[src/rtl/ex_branch_pkg.sv]
`default_nettype none
// ============================================================================
//  Module   : ex_branch_pkg
//  Purpose  : Shared types and constants for EX-stage branch resolution:
//             2-bit saturating-counter encoding, JALR funct code, link
//             register number and the BHT index-width helper.
//  Revision : 1.0  initial release
// ============================================================================
package ex_branch_pkg;

    // Branch-history counter encoding; MSB is the predicted direction.
    typedef enum logic [1:0] {
        SNT = 2'd0,
        WNT = 2'd1,
        WT  = 2'd2,
        ST  = 2'd3
    } bht_cnt_e;

    localparam logic [5:0] c_funct_jalr = 6'b001001;
    localparam logic [4:0] c_link_reg   = 5'd31;

    // Number of PC bits used to select one of 'depth' counters.
    function automatic int bht_idx_w(input int depth);
        return $clog2(depth);
    endfunction

endpackage
`default_nettype wire

[src/rtl/ex_branch_resolve_bht.sv]
`default_nettype none
// ============================================================================
//  Module   : bht_2bit
//  Purpose  : Table of DEPTH 2-bit saturating branch-history counters.
//             One asynchronous read port (prediction), one write port
//             (resolution update). A same-cycle read of the index being
//             written returns the pre-update value.
//  Ports    : clk, rst (async, active-high)
//             rd_idx  / rd_cnt    - lookup index and counter value
//             wr_en / wr_idx / wr_taken - saturating inc/dec request
//  Revision : 1.0  initial release
// ============================================================================
module bht_2bit
    import ex_branch_pkg::*;
#(
    parameter int DEPTH = 64,
    parameter int IDX_W = bht_idx_w(DEPTH)
) (
    input  logic             clk,
    input  logic             rst,
    input  logic [IDX_W-1:0] rd_idx,
    output bht_cnt_e         rd_cnt,
    input  logic             wr_en,
    input  logic [IDX_W-1:0] wr_idx,
    input  logic             wr_taken
);

    bht_cnt_e cnt_q [DEPTH];
    bht_cnt_e cnt_d [DEPTH];
    bht_cnt_e w_cur;
    bht_cnt_e w_next;

    // Reads come straight from the flops, so there is no write bypass.
    assign rd_cnt = cnt_q[rd_idx];

    always_comb begin
        w_cur  = cnt_q[wr_idx];
        w_next = w_cur;
        if (wr_taken) begin
            if (w_cur != ST) begin
                w_next = bht_cnt_e'(w_cur + 2'd1);
            end
        end else begin
            if (w_cur != SNT) begin
                w_next = bht_cnt_e'(w_cur - 2'd1);
            end
        end
    end

    always_comb begin
        cnt_d = cnt_q;
        if (wr_en) begin
            cnt_d[wr_idx] = w_next;
        end
    end

    always_ff @(posedge clk or posedge rst) begin
        if (rst) begin
            for (int i = 0; i < DEPTH; i++) begin
                cnt_q[i] <= WNT;
            end
        end else begin
            cnt_q <= cnt_d;
        end
    end

endmodule
`default_nettype wire

[src/rtl/ex_branch_resolve.sv]
`default_nettype none
// ============================================================================
//  Module   : ex_branch_resolve
//  Purpose  : EX-stage branch/jump resolution. Computes targets, detects
//             conditional-branch mispredictions, issues a registered
//             one-cycle redirect/flush, drives link-register writeback for
//             JAL/JALR and trains a 2-bit BHT used for IF prediction.
//  Ports    : if_pc -> if_pred_taken          (IF prediction lookup)
//             ex_valid, branch_ex, jump_ex, jump_reg_ex, cond_true,
//             pred_taken_ex, pc4_ex, rs_val_ex, imm_ext_ex,
//             instr_index_ex, rd_ex, funct_ex (EX instruction)
//             redirect_valid, redirect_pc, flush (registered)
//             link_en, link_rd_sel, pc_plus8_ex   (combinational)
//             stat_branches, stat_mispredicts     (optional counters)
//  Config   : define EX_BRANCH_STATS_EN to build saturating branch /
//             mispredict counters; otherwise the stat outputs are tied 0.
//  Revision : 1.0  initial release
// ============================================================================
module ex_branch_resolve
    import ex_branch_pkg::*;
#(
    parameter int BHT_DEPTH = 64,
    parameter int XLEN      = 32
) (
    input  logic            clk,
    input  logic            rst,
    input  logic [XLEN-1:0] if_pc,
    output logic            if_pred_taken,
    input  logic            ex_valid,
    input  logic            branch_ex,
    input  logic            jump_ex,
    input  logic            jump_reg_ex,
    input  logic            cond_true,
    input  logic            pred_taken_ex,
    input  logic [XLEN-1:0] pc4_ex,
    input  logic [XLEN-1:0] rs_val_ex,
    input  logic [XLEN-1:0] imm_ext_ex,
    input  logic [25:0]     instr_index_ex,
    input  logic [4:0]      rd_ex,
    input  logic [5:0]      funct_ex,
    output logic            redirect_valid,
    output logic [XLEN-1:0] redirect_pc,
    output logic            flush,
    output logic            link_en,
    output logic [4:0]      link_rd_sel,
    output logic [XLEN-1:0] pc_plus8_ex,
    output logic [31:0]     stat_branches,
    output logic [31:0]     stat_mispredicts
);

    localparam int IDX_W = bht_idx_w(BHT_DEPTH);

    logic            redirect_valid_q, redirect_valid_d;
    logic [XLEN-1:0] redirect_pc_q,    redirect_pc_d;

    logic            w_live;
    logic            w_is_jr;
    logic            w_is_j;
    logic            w_is_br;
    logic            w_is_jalr;
    logic            w_mispredict;
    logic [XLEN-1:0] w_br_target;
    logic [XLEN-1:0] w_j_target;
    logic [XLEN-1:0] w_ex_pc;
    bht_cnt_e        w_rd_cnt;
    logic            w_unused_bits;

    // The instruction in EX during the redirect cycle is on the wrong path.
    assign w_live = ex_valid & ~redirect_valid_q;

    // Jump-register beats jump beats branch when decode flags overlap.
    assign w_is_jr   = w_live & jump_reg_ex;
    assign w_is_j    = w_live & ~jump_reg_ex & jump_ex;
    assign w_is_br   = w_live & ~jump_reg_ex & ~jump_ex & branch_ex;
    assign w_is_jalr = w_is_jr & (funct_ex == c_funct_jalr);

    assign w_mispredict = cond_true ^ pred_taken_ex;

    assign w_br_target = pc4_ex + {imm_ext_ex[XLEN-3:0], 2'b00};
    assign w_j_target  = {pc4_ex[XLEN-1:XLEN-4], instr_index_ex, 2'b00};
    assign w_ex_pc     = pc4_ex - 32'd4;

    always_comb begin
        redirect_valid_d = 1'b0;
        redirect_pc_d    = redirect_pc_q;
        if (w_is_jr) begin
            redirect_valid_d = 1'b1;
            redirect_pc_d    = rs_val_ex;
        end else if (w_is_j) begin
            redirect_valid_d = 1'b1;
            redirect_pc_d    = w_j_target;
        end else if (w_is_br && w_mispredict) begin
            redirect_valid_d = 1'b1;
            redirect_pc_d    = cond_true ? w_br_target : pc4_ex;
        end
    end

    always_ff @(posedge clk or posedge rst) begin
        if (rst) begin
            redirect_valid_q <= 1'b0;
            redirect_pc_q    <= '0;
        end else begin
            redirect_valid_q <= redirect_valid_d;
            redirect_pc_q    <= redirect_pc_d;
        end
    end

    assign redirect_valid = redirect_valid_q;
    assign redirect_pc    = redirect_pc_q;
    assign flush          = redirect_valid_q;

    // J and JAL share jump_ex; every jump_ex instruction writes $31.
    assign link_en     = w_is_j | w_is_jalr;
    assign link_rd_sel = w_is_jalr ? rd_ex : (w_is_j ? c_link_reg : 5'd0);
    assign pc_plus8_ex = pc4_ex + 32'd4;

    bht_2bit #(
        .DEPTH (BHT_DEPTH),
        .IDX_W (IDX_W)
    ) u_bht (
        .clk      (clk),
        .rst      (rst),
        .rd_idx   (if_pc[IDX_W+1:2]),
        .rd_cnt   (w_rd_cnt),
        .wr_en    (w_is_br),
        .wr_idx   (w_ex_pc[IDX_W+1:2]),
        .wr_taken (cond_true)
    );

    assign if_pred_taken = w_rd_cnt[1];

    assign w_unused_bits = ^{if_pc[XLEN-1:IDX_W+2], if_pc[1:0],
                             imm_ext_ex[XLEN-1:XLEN-2], w_rd_cnt[0],
                             w_ex_pc[XLEN-1:IDX_W+2], w_ex_pc[1:0]};

`ifdef EX_BRANCH_STATS_EN
    logic [31:0] stat_br_q, stat_br_d;
    logic [31:0] stat_mp_q, stat_mp_d;

    always_comb begin
        stat_br_d = stat_br_q;
        stat_mp_d = stat_mp_q;
        if (w_is_br && (stat_br_q != 32'hFFFF_FFFF)) begin
            stat_br_d = stat_br_q + 32'd1;
        end
        if (w_is_br && w_mispredict && (stat_mp_q != 32'hFFFF_FFFF)) begin
            stat_mp_d = stat_mp_q + 32'd1;
        end
    end

    always_ff @(posedge clk or posedge rst) begin
        if (rst) begin
            stat_br_q <= '0;
            stat_mp_q <= '0;
        end else begin
            stat_br_q <= stat_br_d;
            stat_mp_q <= stat_mp_d;
        end
    end

    assign stat_branches    = stat_br_q;
    assign stat_mispredicts = stat_mp_q;
`else
    assign stat_branches    = '0;
    assign stat_mispredicts = '0;
`endif

endmodule
`default_nettype wire

[config.mk]
export PLATFORM = ihp-sg13g2
export DESIGN_NAME = ex_branch_resolve
export DESIGN_NICKNAME = d
export VERILOG_FILES = /design/src/rtl/ex_branch_pkg.sv /design/src/rtl/ex_branch_resolve_bht.sv /design/src/rtl/ex_branch_resolve.sv
export SDC_FILE = /design/constraint.sdc
export NUM_CORES = 1
export LEC_CHECK = 0
export BUFFER_PORTS_ARGS = -buffer_cell sg13g2_buf_2
export CORE_MARGIN = 20
export CORE_UTILIZATION = 56
export DETAILED_ROUTE_END_ITERATION = 6
export GPL_TIMING_DRIVEN = 0
export PLACE_DENSITY = 0.83
export SYNTH_ARGS = -nofsm -noshare
export SYNTH_HDL_FRONTEND = slang
export SYNTH_SLANG_ARGS = --single-unit
[constraint.sdc]
create_clock -name clk -period 5.1 [get_ports clk]
set_clock_uncertainty 0.2 [all_clocks]
set_input_delay 1.02 -clock clk [delete_from_list [all_inputs] [get_ports clk]]
set_output_delay 1.02 -clock clk [all_outputs]
set_load 0.1 [all_outputs]
==> results of run 1 <==
## logic make-up (layout without fill, tap and decap cells)
kind of cell	count (synthesis)	in the layout	synth area share, %
compound gates	231	231	11.44
other cells	1	64	0.03528
mux	183	183	19.44
simple gates	400	400	17.16
buf+inv	224	548	8.361
flops	161	161	38.34
xor+xnor	74	74	5.221
## registers in the layout, indices dropped and copies added, names as in the netlist
signal / count
u_bht.cnt_q: 128
redirect_pc: 32
flush: 1
## layer usage
| metal | routed length, um | share of wire [%] | GRT usage (%) | up-vias |
|---|---|---|---|---|
| Metal1 | - | - | - | 5287 |
| Metal2 | 28460 | 46 | 35.42 | 5474 |
| Metal3 | 27360 | 45 | 23.41 | 764 |
| Metal4 | 5368 | 8.7 | 1.344 | 22 |
| Metal5 | 237 | 0.39 | 0.1089 | - |
## final cells by class
class / count / area, um^2 / area share, %
Timing Repair Buffer: 274 / 2321 / 9.334
Clock buffer: 49 / 1504 / 6.050
Multi-Input combinational cell: 888 / 10960 / 44.08
Tie cell: 64 / 464.5 / 1.868
Sequential cell: 161 / 7887 / 31.73
Clock inverter: 1 / 5.443 / 0.02189
Buffer: 181 / 1486 / 5.977
Inverter: 43 / 234.1 / 0.9415
## repair_timing
| action | 4_1_cts | 5_1_grt |
|---|---|---|
| setup endpoints to repair | 0 | 3 |
| resized for setup | 0 | 3 |
| hold buffers | 0 | 0 |
## cells in the final DEF (no fill, tap or decap)
cell	instances
a21o_1	13
a21o_2	1
a21oi_1	57
a21oi_2	1
a221oi_1	23
a22oi_1	42
and2_1	27
and3_1	10
and4_1	4
buf_1	239
buf_16	16
buf_2	207
buf_4	2
buf_8	40
dfrbpq_1	161
inv_1	44
mux2_1	149
mux4_1	34
nand2_1	103
nand2_2	1
nand2b_1	26
nand3_1	38
nand3b_1	9
nand4_1	16
nor2_1	88
nor2_2	2
nor2b_1	11
nor3_1	25
nor3_2	2
nor4_1	5
nor4_2	3
o21ai_1	94
or2_1	15
or3_1	11
or4_1	4
tielo	64
xnor2_1	48
xor2_1	26
## worst reg2reg max path, stage delays in order, from the launching register on
cell      delay (ns)
dfrbpq_1        0.22
nor2b_1         0.22
and2_1          0.14
buf_1           0.08
buf_1           0.22
nor2_1          0.18
and2_1          0.10
buf_1           0.12
inv_1           0.12
buf_1           0.29
buf_1           0.18
buf_1           0.21
mux2_1          0.20
## through the flow
step                area [um^2]  power [W]  TNS (ns)  hold slack [ns]  setup WS, ns
global placement          22650   0.002815    -21.48          0.07148       -0.1690
detailed placement        23340   0.002842         0          0.07645       0.02970
CTS                       24850   0.004204         0          0.08321       0.01443
floorplan                 21030   0.002601         0          0.09670        0.5436
global route              24860   0.004329         0           0.1018       0.06249
finish                    24860   0.004231         0          0.08205        0.2118
## worst paths after layout
check / startpoint / to / slack [ns] / cells after the start
hold / removal: redirect_pc[1] / redirect_pc[1] / 0.08 / 2
min in group asynchronous: rst / redirect_pc[9] / 0.91 / 3
max in group asynchronous: rst / u_bht.cnt_q[31] / 2.82 / 6
hold reg to reg: redirect_pc[1] / redirect_pc[1] / 0.08 / 2
setup reg to reg: flush / redirect_pc[3] / 2.49 / 12
setup / recovery: pc4_ex[3] / pc_plus8_ex[31] / 0.21 / 19
## power by group through the flow
stage / combinational [W] / clock [W] / sequential [W]
after floorplan: 0.000479 / 0 / 0.00212
final: 0.000981 / 0.00138 / 0.00187
after global placement: 0.000913 / 0 / 0.00190
after CTS: 0.000962 / 0.00137 / 0.00187
after detailed placement: 0.000956 / 0 / 0.00189
after global routing: 0.00102 / 0.00143 / 0.00188
==> results.ini, run 1 <==
[grt]
grt_pass1_vias=11364
grt_usage_pct=14.72
grt_pass1_wl_mm=89.20
antenna_found_initial=0
grt_overflow=0
grt_max_degree=17

[critical_path]
worst-path-buf-inv=7
worstPathRequired_ns=3.88
crit_path_frequent_cell=buf_2
crit_slowest_cell=and4_1
critical-path-max-stage-delay_ns=0.20
cp.arrival_ns=3.67
path_max_fanout=8
cp-end-kind=primary output
critPathLaunchType=input pin
worstSetupPathType=input pin to primary output
crit_chain=buf_8, buf_2, and2_1, buf_8, buf_2, nand2_2, nor2_2, nand4_1, buf_2, nor3_2, and3_1, and2_1, and3_1, and3_1, buf_2, and4_1, nand3_1, xnor2_1, buf_4
cp_top_family=simple AND/OR/NAND/NOR gates

[power_and_ir_drop]
swShare_pct=28.37
p_int_w=0.003029
ir_drop_v=0.002457
p_per_area_mw_per_mm2=170.2
leakage_nw=822.3
p_switching_w=0.001200
seqPwrFrac_pct=44.3
clockPowerShare_pct=32.5
combPwrFrac_pct=23.2

[synth]
ys_seq_area_share_pct=38.34
synth_most_common_cell=dfrbpq_1
syn_area_per_cell_um2=16.15
syn_area_mm2=0.02057
ys_types=37
yosys_warnings=1
synthFlopType=dfrbpq_1
yosys.area.top_type=dfrbpq_1
synth_top_area_share_pct=38.34
synthCells=1274
synth_commonest_cells=161 x dfrbpq_1, 149 x mux2_1, 145 x buf_1
ys_ff_latch=161
synthTopCellsByArea=dfrbpq_1 38%, mux2_1 13%, mux4_1 6.3%, buf_1 5.1%, o21ai_1 4.1%

[cts]
post_cts.repair.setup_buffers=0
cts_made_buffers=49
numClockSinks=161
cts.htree.levels=5
clkSlewWorstSetupHoldPaths_ns=0.02
tritoncts=done
clock_path_buffers=3
clk_latency_ns=0.37
root_buffer=buf_8

[floorplanning]
die-area_mm2=0.05367
io_pins=310
row_count=49
die_w_um=231.7
die_h_um=231.7
taps=0
core_area_mm2=0.03538
start_util_pct=58.14

[outcome]
status=complete, but fails checks
violations=fanout limit

[final_layout]
fillers=1633
fin_nets=1835
area_growth_pct=20.84
layout-drive-gt1-share_pct=16.56
fin_util_pct=70.26
diodes=0
stdcell_count=1661

[sta]
post-route-period-util_pct=95.85
period_minus_slack_ns=4.888
rsz0062_at_grt=false
hold_viol_final=0
max_freq_mhz=204.6
drv_fanout=1
worstMarginPinSlew_ns=0.6482
relSlewSlack_pct=74.15
slew_viol_final=0
setup_viol=0

[detailed_routing]
routed_via_density=6.952
drc=0
drt-initial-drc-count=1087
antenna_left=0
first_pass_iters=5
vias=11547
drt_wl_total_mm=61.43
wire_per_inst_um=36.98

[placement]
dp_hpwl_mm=49.35
gp_congestion=0.6675
portBuffers=178
dp_cells=1611

[job]
drv_cap=0

[worst_hold_path]
holdCritPathClass=flip-flop to flip-flop

(Power assumes the default switching activity.)
==> run 2: changes to the inputs <==
==> constraint.sdc (replaced) <==
create_clock -name clk -period 4.75 [get_ports clk]
set_clock_uncertainty 0.2 [all_clocks]
set_input_delay 0.95 -clock clk [delete_from_list [all_inputs] [get_ports clk]]
set_output_delay 0.95 -clock clk [all_outputs]
set_load 0.1 [all_outputs]
==> run 2 against run 1 <==
- the run still ends with fanout limit unresolved
- flip-flop and latch count unchanged
- sequential share of layout area down 0.065 points
- wire length up 0.21%
- critical endpoint unchanged
- largest cell class unchanged
==> results.ini, run 2 (synthesis results as in run 1) <==
[floorplanning]
die_w_um=231.7  ; unchanged
die_h_um=231.7  ; unchanged
die-area_mm2=0.05367  ; unchanged
start_util_pct=58.14  ; unchanged
core_area_mm2=0.03538  ; unchanged
taps=0  ; unchanged
row_count=49  ; unchanged
io_pins=310  ; unchanged

[detailed_routing]
antenna_left=0  ; unchanged
wire_per_inst_um=36.95  ; about the same
drc=0  ; unchanged
first_pass_iters=5  ; unchanged
vias=11617  ; +0.61%
drt_wl_total_mm=61.56  ; +0.21%
routed_via_density=6.973  ; +0.30%
drt-initial-drc-count=1063  ; -2.2%

[grt]
grt_max_degree=17  ; unchanged
grt_usage_pct=14.73  ; about the same
grt_overflow=0  ; unchanged
grt_pass1_vias=11382  ; +0.16%
antenna_found_initial=0  ; unchanged
grt_pass1_wl_mm=89.22  ; about the same

[sta]
setup_ws_ns=0.1288  ; -0.08299 ns
tns_ns=0  ; unchanged
worstMarginPinSlew_ns=0.6824  ; +0.03415 ns
post-route-period-util_pct=97.29
period_minus_slack_ns=4.621
hold_viol_final=0  ; unchanged
drv_fanout=1  ; unchanged
max_freq_mhz=216.4
relSlewSlack_pct=72.79  ; -1.4 points
setup_viol=0  ; unchanged
slew_viol_final=0  ; unchanged

[cts]
numClockSinks=161  ; unchanged
clk_latency_ns=0.38  ; about the same
cts_made_buffers=49  ; unchanged
tritoncts=done
cts.htree.levels=5  ; unchanged
root_buffer=buf_8
clock_path_buffers=3  ; unchanged
postCtsHoldBufs=0  ; unchanged
clkSlewWorstSetupHoldPaths_ns=0.02  ; about the same

[final_layout]
largest_register_ffs=128  ; unchanged
multiInputGateArea_mm2=0.01096  ; unchanged
layout_commonest_cell=buf_1
fin_nets=1840  ; +0.27%
ff_latch_area_mm2=0.007887  ; unchanged
layout-drive-gt1-share_pct=16.57  ; about the same
largest-register=u_bht.cnt_q
area_growth_pct=21.09
fillers=1626  ; -0.43%
final_cell_mix=244 x buf_1, 206 x buf_2, 161 x dfrbpq_1
diodes=0  ; unchanged

[worst_hold_path]
hold_depth=2  ; unchanged
holdCritPathClass=flip-flop to flip-flop
min_to=redirect_pc[1]
min-delay-start=redirect_pc[1]

[power_and_ir_drop]
total_power_w=0.004544  ; +7.4%
ir_drop_v=0.002639  ; +7.4%
leakage_nw=821.1  ; -0.15%
p_per_area_mw_per_mm2=182.4  ; +7.2%

[critical_path]
path_max_fanout=8  ; unchanged
worstPathRequired_ns=3.60  ; -0.28 ns
rr_worst_depth=14  ; +2
rr_endpoint=u_bht.cnt_q[68]
reg2reg_slack_ns=2.15  ; -0.34 ns
critPathLaunchType=input pin
cp.arrival_ns=3.47  ; -0.20 ns
cp-end-kind=primary output
timing.rr.start=u_bht.cnt_q[93]
worstSetupPathType=input pin to primary output

[placement]
portBuffers=178  ; unchanged
gp_congestion=0.6675  ; unchanged
pre_cts_slack_ns=-0.1803  ; -0.2100 ns
dp_hpwl_mm=49.35  ; unchanged

[outcome]
status=complete, but fails checks
violations=fanout limit

[job]
drv_cap=0  ; unchanged

-- run 2: layout make-up --
class                   count  share of cell area, %
multi-input cells         888                  43.99
flip-flops and latches    161                  31.66
repair buffers            279                  9.519
clock buffers              49                  6.038
plain buffers             181                  5.965
tie cells                  64                  1.865
inverters                  43                 0.9396
clock inverters             1                0.02185
-- run 2: metal layers --
layer	GRT usage [%]	vias to the layer above	wire length [um]
Metal2	35.37	5518	28560
Metal5	0.1089	-	362
Metal4	1.401	36	5350
Metal1	-	5299	-
Metal3	23.42	764	27280
-- run 2: critical path: stages --
cell and delay, ns:
buf_8 0.06, buf_2 0.14, and2_1 0.14, buf_8 0.08, buf_2 0.15, nand2_2 0.10
nor2_2 0.12, nand4_1 0.14, buf_2 0.13, nor3_2 0.13, and3_1 0.17, and2_1 0.15
and3_2 0.19, and3_1 0.14, buf_2 0.10, and4_1 0.20, nand3_1 0.13, xnor2_1 0.13
buf_8 0.14
-- run 2: worst max path at each step --
stage | from | end | depth (start not counted)
CTS | pc4_ex[3] | pc_plus8_ex[31] | 19
detailed placement | pc4_ex[3] | pc_plus8_ex[31] | 19
global route | pc4_ex[3] | pc_plus8_ex[31] | 19
floorplan | pc4_ex[3] | pc_plus8_ex[31] | 16
finish | pc4_ex[3] | pc_plus8_ex[31] | 19
global placement | rst | u_bht.cnt_q[46] | 2
-- run 2: repair_timing --
| action | in CTS | in global routing |
|---|---|---|
| endpoints found under the setup margin | 3 | 3 |
| resized for setup | 3 | 3 |
| setup buffers | 0 | 5 |
| pin swaps | 0 | 2 |
-- run 2: metrics by stage --
step	cell area, um^2	hold slack [ns]	std cells	utilization, %
finish	24910	0.08048	1666	70.40
global route	24910	0.1018	1666	70.40
CTS	24860	0.08321	1661	70.26
detailed placement	23340	0.07645	1611	65.97
global placement	22650	0.07148	1515	64.00
floorplan	21030	0.09670	1337	-
-- run 2: where the power goes --
group	internal (W)	switching, W
Sequential	0.00197	0.0000428
Clock	0.000999	0.000477
Combinational	0.000284	0.000770
==> run 3: changes to the inputs <==
--- a/config.mk
+++ b/config.mk
@@ -6,11 +6,11 @@
 export NUM_CORES = 1
 export LEC_CHECK = 0
 export BUFFER_PORTS_ARGS = -buffer_cell sg13g2_buf_2
+export CORE_ASPECT_RATIO = 1.5
 export CORE_MARGIN = 20
-export CORE_UTILIZATION = 56
+export CORE_UTILIZATION = 35
 export DETAILED_ROUTE_END_ITERATION = 6
 export GPL_TIMING_DRIVEN = 0
-export PLACE_DENSITY = 0.83
 export SYNTH_ARGS = -nofsm -noshare
 export SYNTH_HDL_FRONTEND = slang
 export SYNTH_SLANG_ARGS = --single-unit
==> run 3 against run 2 <==
- the flow still finishes with violations (fanout limit)
- sequential power about the same
- clock-buffer cell count unchanged
- sequential share of layout area decreased by 0.84 points
- clock power increased by 39%
- global-route usage decreased by 4.3 points
- combinational power about the same
- first-iteration DRC count decreased by 18%
- setup slack improved by 0.065 ns
- total power increased by 13%
- critical path type unchanged
- largest cell class unchanged
==> results.ini, run 3 (synthesis results as in run 1) <==
[power_and_ir_drop]
p_switching_w=0.001380  ; +7.0%
swShare_pct=26.88  ; -1.5 points
combPwrFrac_pct=20.6  ; -2.6 points
p_int_w=0.003750  ; +15%
p_per_area_mw_per_mm2=200.5  ; +9.9%
total_power_w=0.005132  ; +13%
seqPwrFrac_pct=39.2  ; -5.1 points
ir_drop_v=0.004228  ; +60%
clockPowerShare_pct=40.2  ; +7.7 points
leakage_nw=2156  ; +160%

[final_layout]
largest_register_ffs=128  ; unchanged
area_growth_pct=24.39
final_cell_mix=242 x buf_1, 206 x buf_2, 161 x dfrbpq_1
stdcell_count=1663  ; -0.18%
largest-register=u_bht.cnt_q
fillers=3461  ; +110%
fin_nets=1837  ; -0.16%
layout_commonest_cell=buf_1
layout-drive-gt1-share_pct=16.48  ; -0.090 points
diodes=0  ; unchanged

[detailed_routing]
drt-initial-drc-count=870  ; -18%
wl_metal2_mm=32.63  ; +14%
wl_metal4_mm=5.407  ; +1.1%
route.metal3.wl_mm=26.89  ; -1.5%
vias=11188  ; -3.7%
drc=0  ; unchanged
wire_per_inst_um=39.05  ; +5.7%
antenna_left=0  ; unchanged
first_pass_iters=7  ; +2
routed_via_density=6.728  ; -3.5%
drt_wl_total_mm=64.95  ; +5.5%

[cts]
clock_path_buffers=3  ; unchanged
numClockSinks=161  ; unchanged
cts.htree.levels=5  ; unchanged
clkSlewWorstSetupHoldPaths_ns=0.02  ; about the same
tritoncts=done
cts_made_buffers=49  ; unchanged
root_buffer=buf_16
postCtsHoldBufs=0  ; unchanged
clk_latency_ns=0.30  ; -0.08 ns

[grt]
antenna_found_initial=0  ; unchanged
grt_overflow=0  ; unchanged
grt_pass1_wl_mm=91.33  ; +2.4%
grt_max_degree=17  ; unchanged
grt_pass1_vias=10962  ; -3.7%
grt_usage_pct=10.44  ; -4.3 points

[critical_path]
cp.arrival_ns=3.41  ; -0.06 ns
rr_worst_depth=15  ; +1
reg2reg_slack_ns=2.15  ; about the same
crit_path_frequent_cell=buf_2
crit_chain=buf_2, buf_2, buf_1, nand2_1, nor2_2, nand4_1, buf_2, nor3_2, and3_1, and2_1, and3_1, and3_1, buf_2, and4_1, nand3_1, xnor2_1, buf_4
crit_slowest_cell=and4_1
worst-path-buf-inv=6  ; -1
timing.rr.start=u_bht.cnt_q[79]
worstPathRequired_ns=3.60  ; about the same
critPathLaunchType=input pin
cp_top_family=simple AND/OR/NAND/NOR gates
worstSetupPathType=input pin to primary output
path_max_fanout=8  ; unchanged
rr_endpoint=u_bht.cnt_q[82]
cp-end-kind=primary output
critical-path-max-stage-delay_ns=0.23  ; +0.03 ns

[sta]
post-route-period-util_pct=95.92  ; -1.4 points
holdWs_ns=0.08532  ; +0.004841 ns
hold_viol_final=0  ; unchanged
setup_viol=0  ; unchanged
slew_viol_final=0  ; unchanged
rsz0062_at_grt=false
setup_ws_ns=0.1937  ; +0.06490 ns
max_freq_mhz=219.5  ; +1.4%
drv_fanout=1  ; unchanged
worstMarginPinSlew_ns=0.5912  ; -0.09119 ns
period_minus_slack_ns=4.556  ; -0.06490 ns
relSlewSlack_pct=76.42  ; +3.6 points

[floorplanning]
die_h_um=336.9  ; +45%
taps=0  ; unchanged
die-area_mm2=0.08018  ; +49%
io_pins=310  ; unchanged
core_area_mm2=0.05756  ; +63%
start_util_pct=35.74  ; -22 points
die_w_um=238.0  ; +2.7%
row_count=77  ; +57%

[job]
drv_cap=0  ; unchanged

[placement]
pre_cts_slack_ns=-0.06355  ; +0.1167 ns
portBuffers=178  ; unchanged
dp_hpwl_mm=53.29  ; +8.0%
gp_congestion=0.6176  ; -7.5%
dp_cells=1612  ; +0.062%

[worst_hold_path]
hold_depth=2  ; unchanged
holdCritPathClass=flip-flop to flip-flop
min-delay-start=redirect_pc[1]
min_to=redirect_pc[1]

[outcome]
violations=fanout limit
status=complete, but fails checks

==> run 3: cell types whose count changed in the layout (fill, tap and decap cells not counted), sizes merged <==
cell / previous run / this run
buf: 509 / 506
==> run 3: metal layers <==
metal   share of wire [%]  track usage (%)  vias to the layer above
Metal1                  -                -                     5280
Metal2                 50            26.99                     5328
Metal3                 41            15.14                      574
Metal4                8.3            1.153                        6
Metal5              0.035                0                        -
==> run 3: timing repair <==
| action | in CTS | in global routing |
|---|---|---|
| endpoints found under the setup margin | 2 | 2 |
| pin swaps | 1 | 0 |
| setup buffers | 1 | 0 |
| endpoints found under the hold margin | 0 | 0 |
| cloned | 0 | 0 |
| resized for setup | 0 | 2 |
==> run 3: worst min-delay path, delay by kind of cell (launching register included) <==
kind / cells / cell delay, ns
AO/OA/AOI/OAI: 1 / 0.04
flip-flops: 1 / 0.17
AND/OR/NAND/NOR: 1 / 0.03
==> run 3: how the worst max path moves through the flow <==
stage	from	to	slack, ns	cells after the start
5_1_grt	pc4_ex[5]	pc_plus8_ex[31]	0.03	17
3_3_place_gp	rst	redirect_pc[0]	-0.53	2
3_5_place_dp	pc4_ex[3]	pc_plus8_ex[31]	-0.06	18
4_1_cts	pc4_ex[3]	pc_plus8_ex[31]	0.05	18
6_report	pc4_ex[5]	pc_plus8_ex[31]	0.19	17
2_1_floorplan	pc4_ex[3]	pc_plus8_ex[31]	0.33	16
==> run 3: power groups by stage <==
stage / registers, W / logic [W] / clock network, W
after floorplan: 0.00228 / 0.000514 / 0
after global placement: 0.00204 / 0.00100 / 0
after detailed placement: 0.00202 / 0.00104 / 0
after CTS: 0.00201 / 0.00105 / 0.00207
after global routing: 0.00202 / 0.00111 / 0.00213
final: 0.00201 / 0.00106 / 0.00206
==> run 3: per-stage QoR <==
step | util, % | TNS (ns) | area, um^2
finish | 44.46 | 0 | 25590
global route | 44.46 | 0 | 25590
CTS | 44.45 | 0 | 25580
detailed placement | 40.57 | -0.08651 | 23350
global placement | 39.34 | -73.92 | 22650
floorplan | - | 0 | 21030
==> run 3: layout make-up <==
cell class	count	area, um^2	area share, %
inverters	43	234.1	0.9146
clock buffers	49	2223	8.685
multi-input cells	888	10960	42.82
tie cells	64	464.5	1.815
repair buffers	276	2333	9.117
plain buffers	181	1486	5.806
flip-flops and latches	161	7887	30.82
clock inverters	1	5.443	0.02127
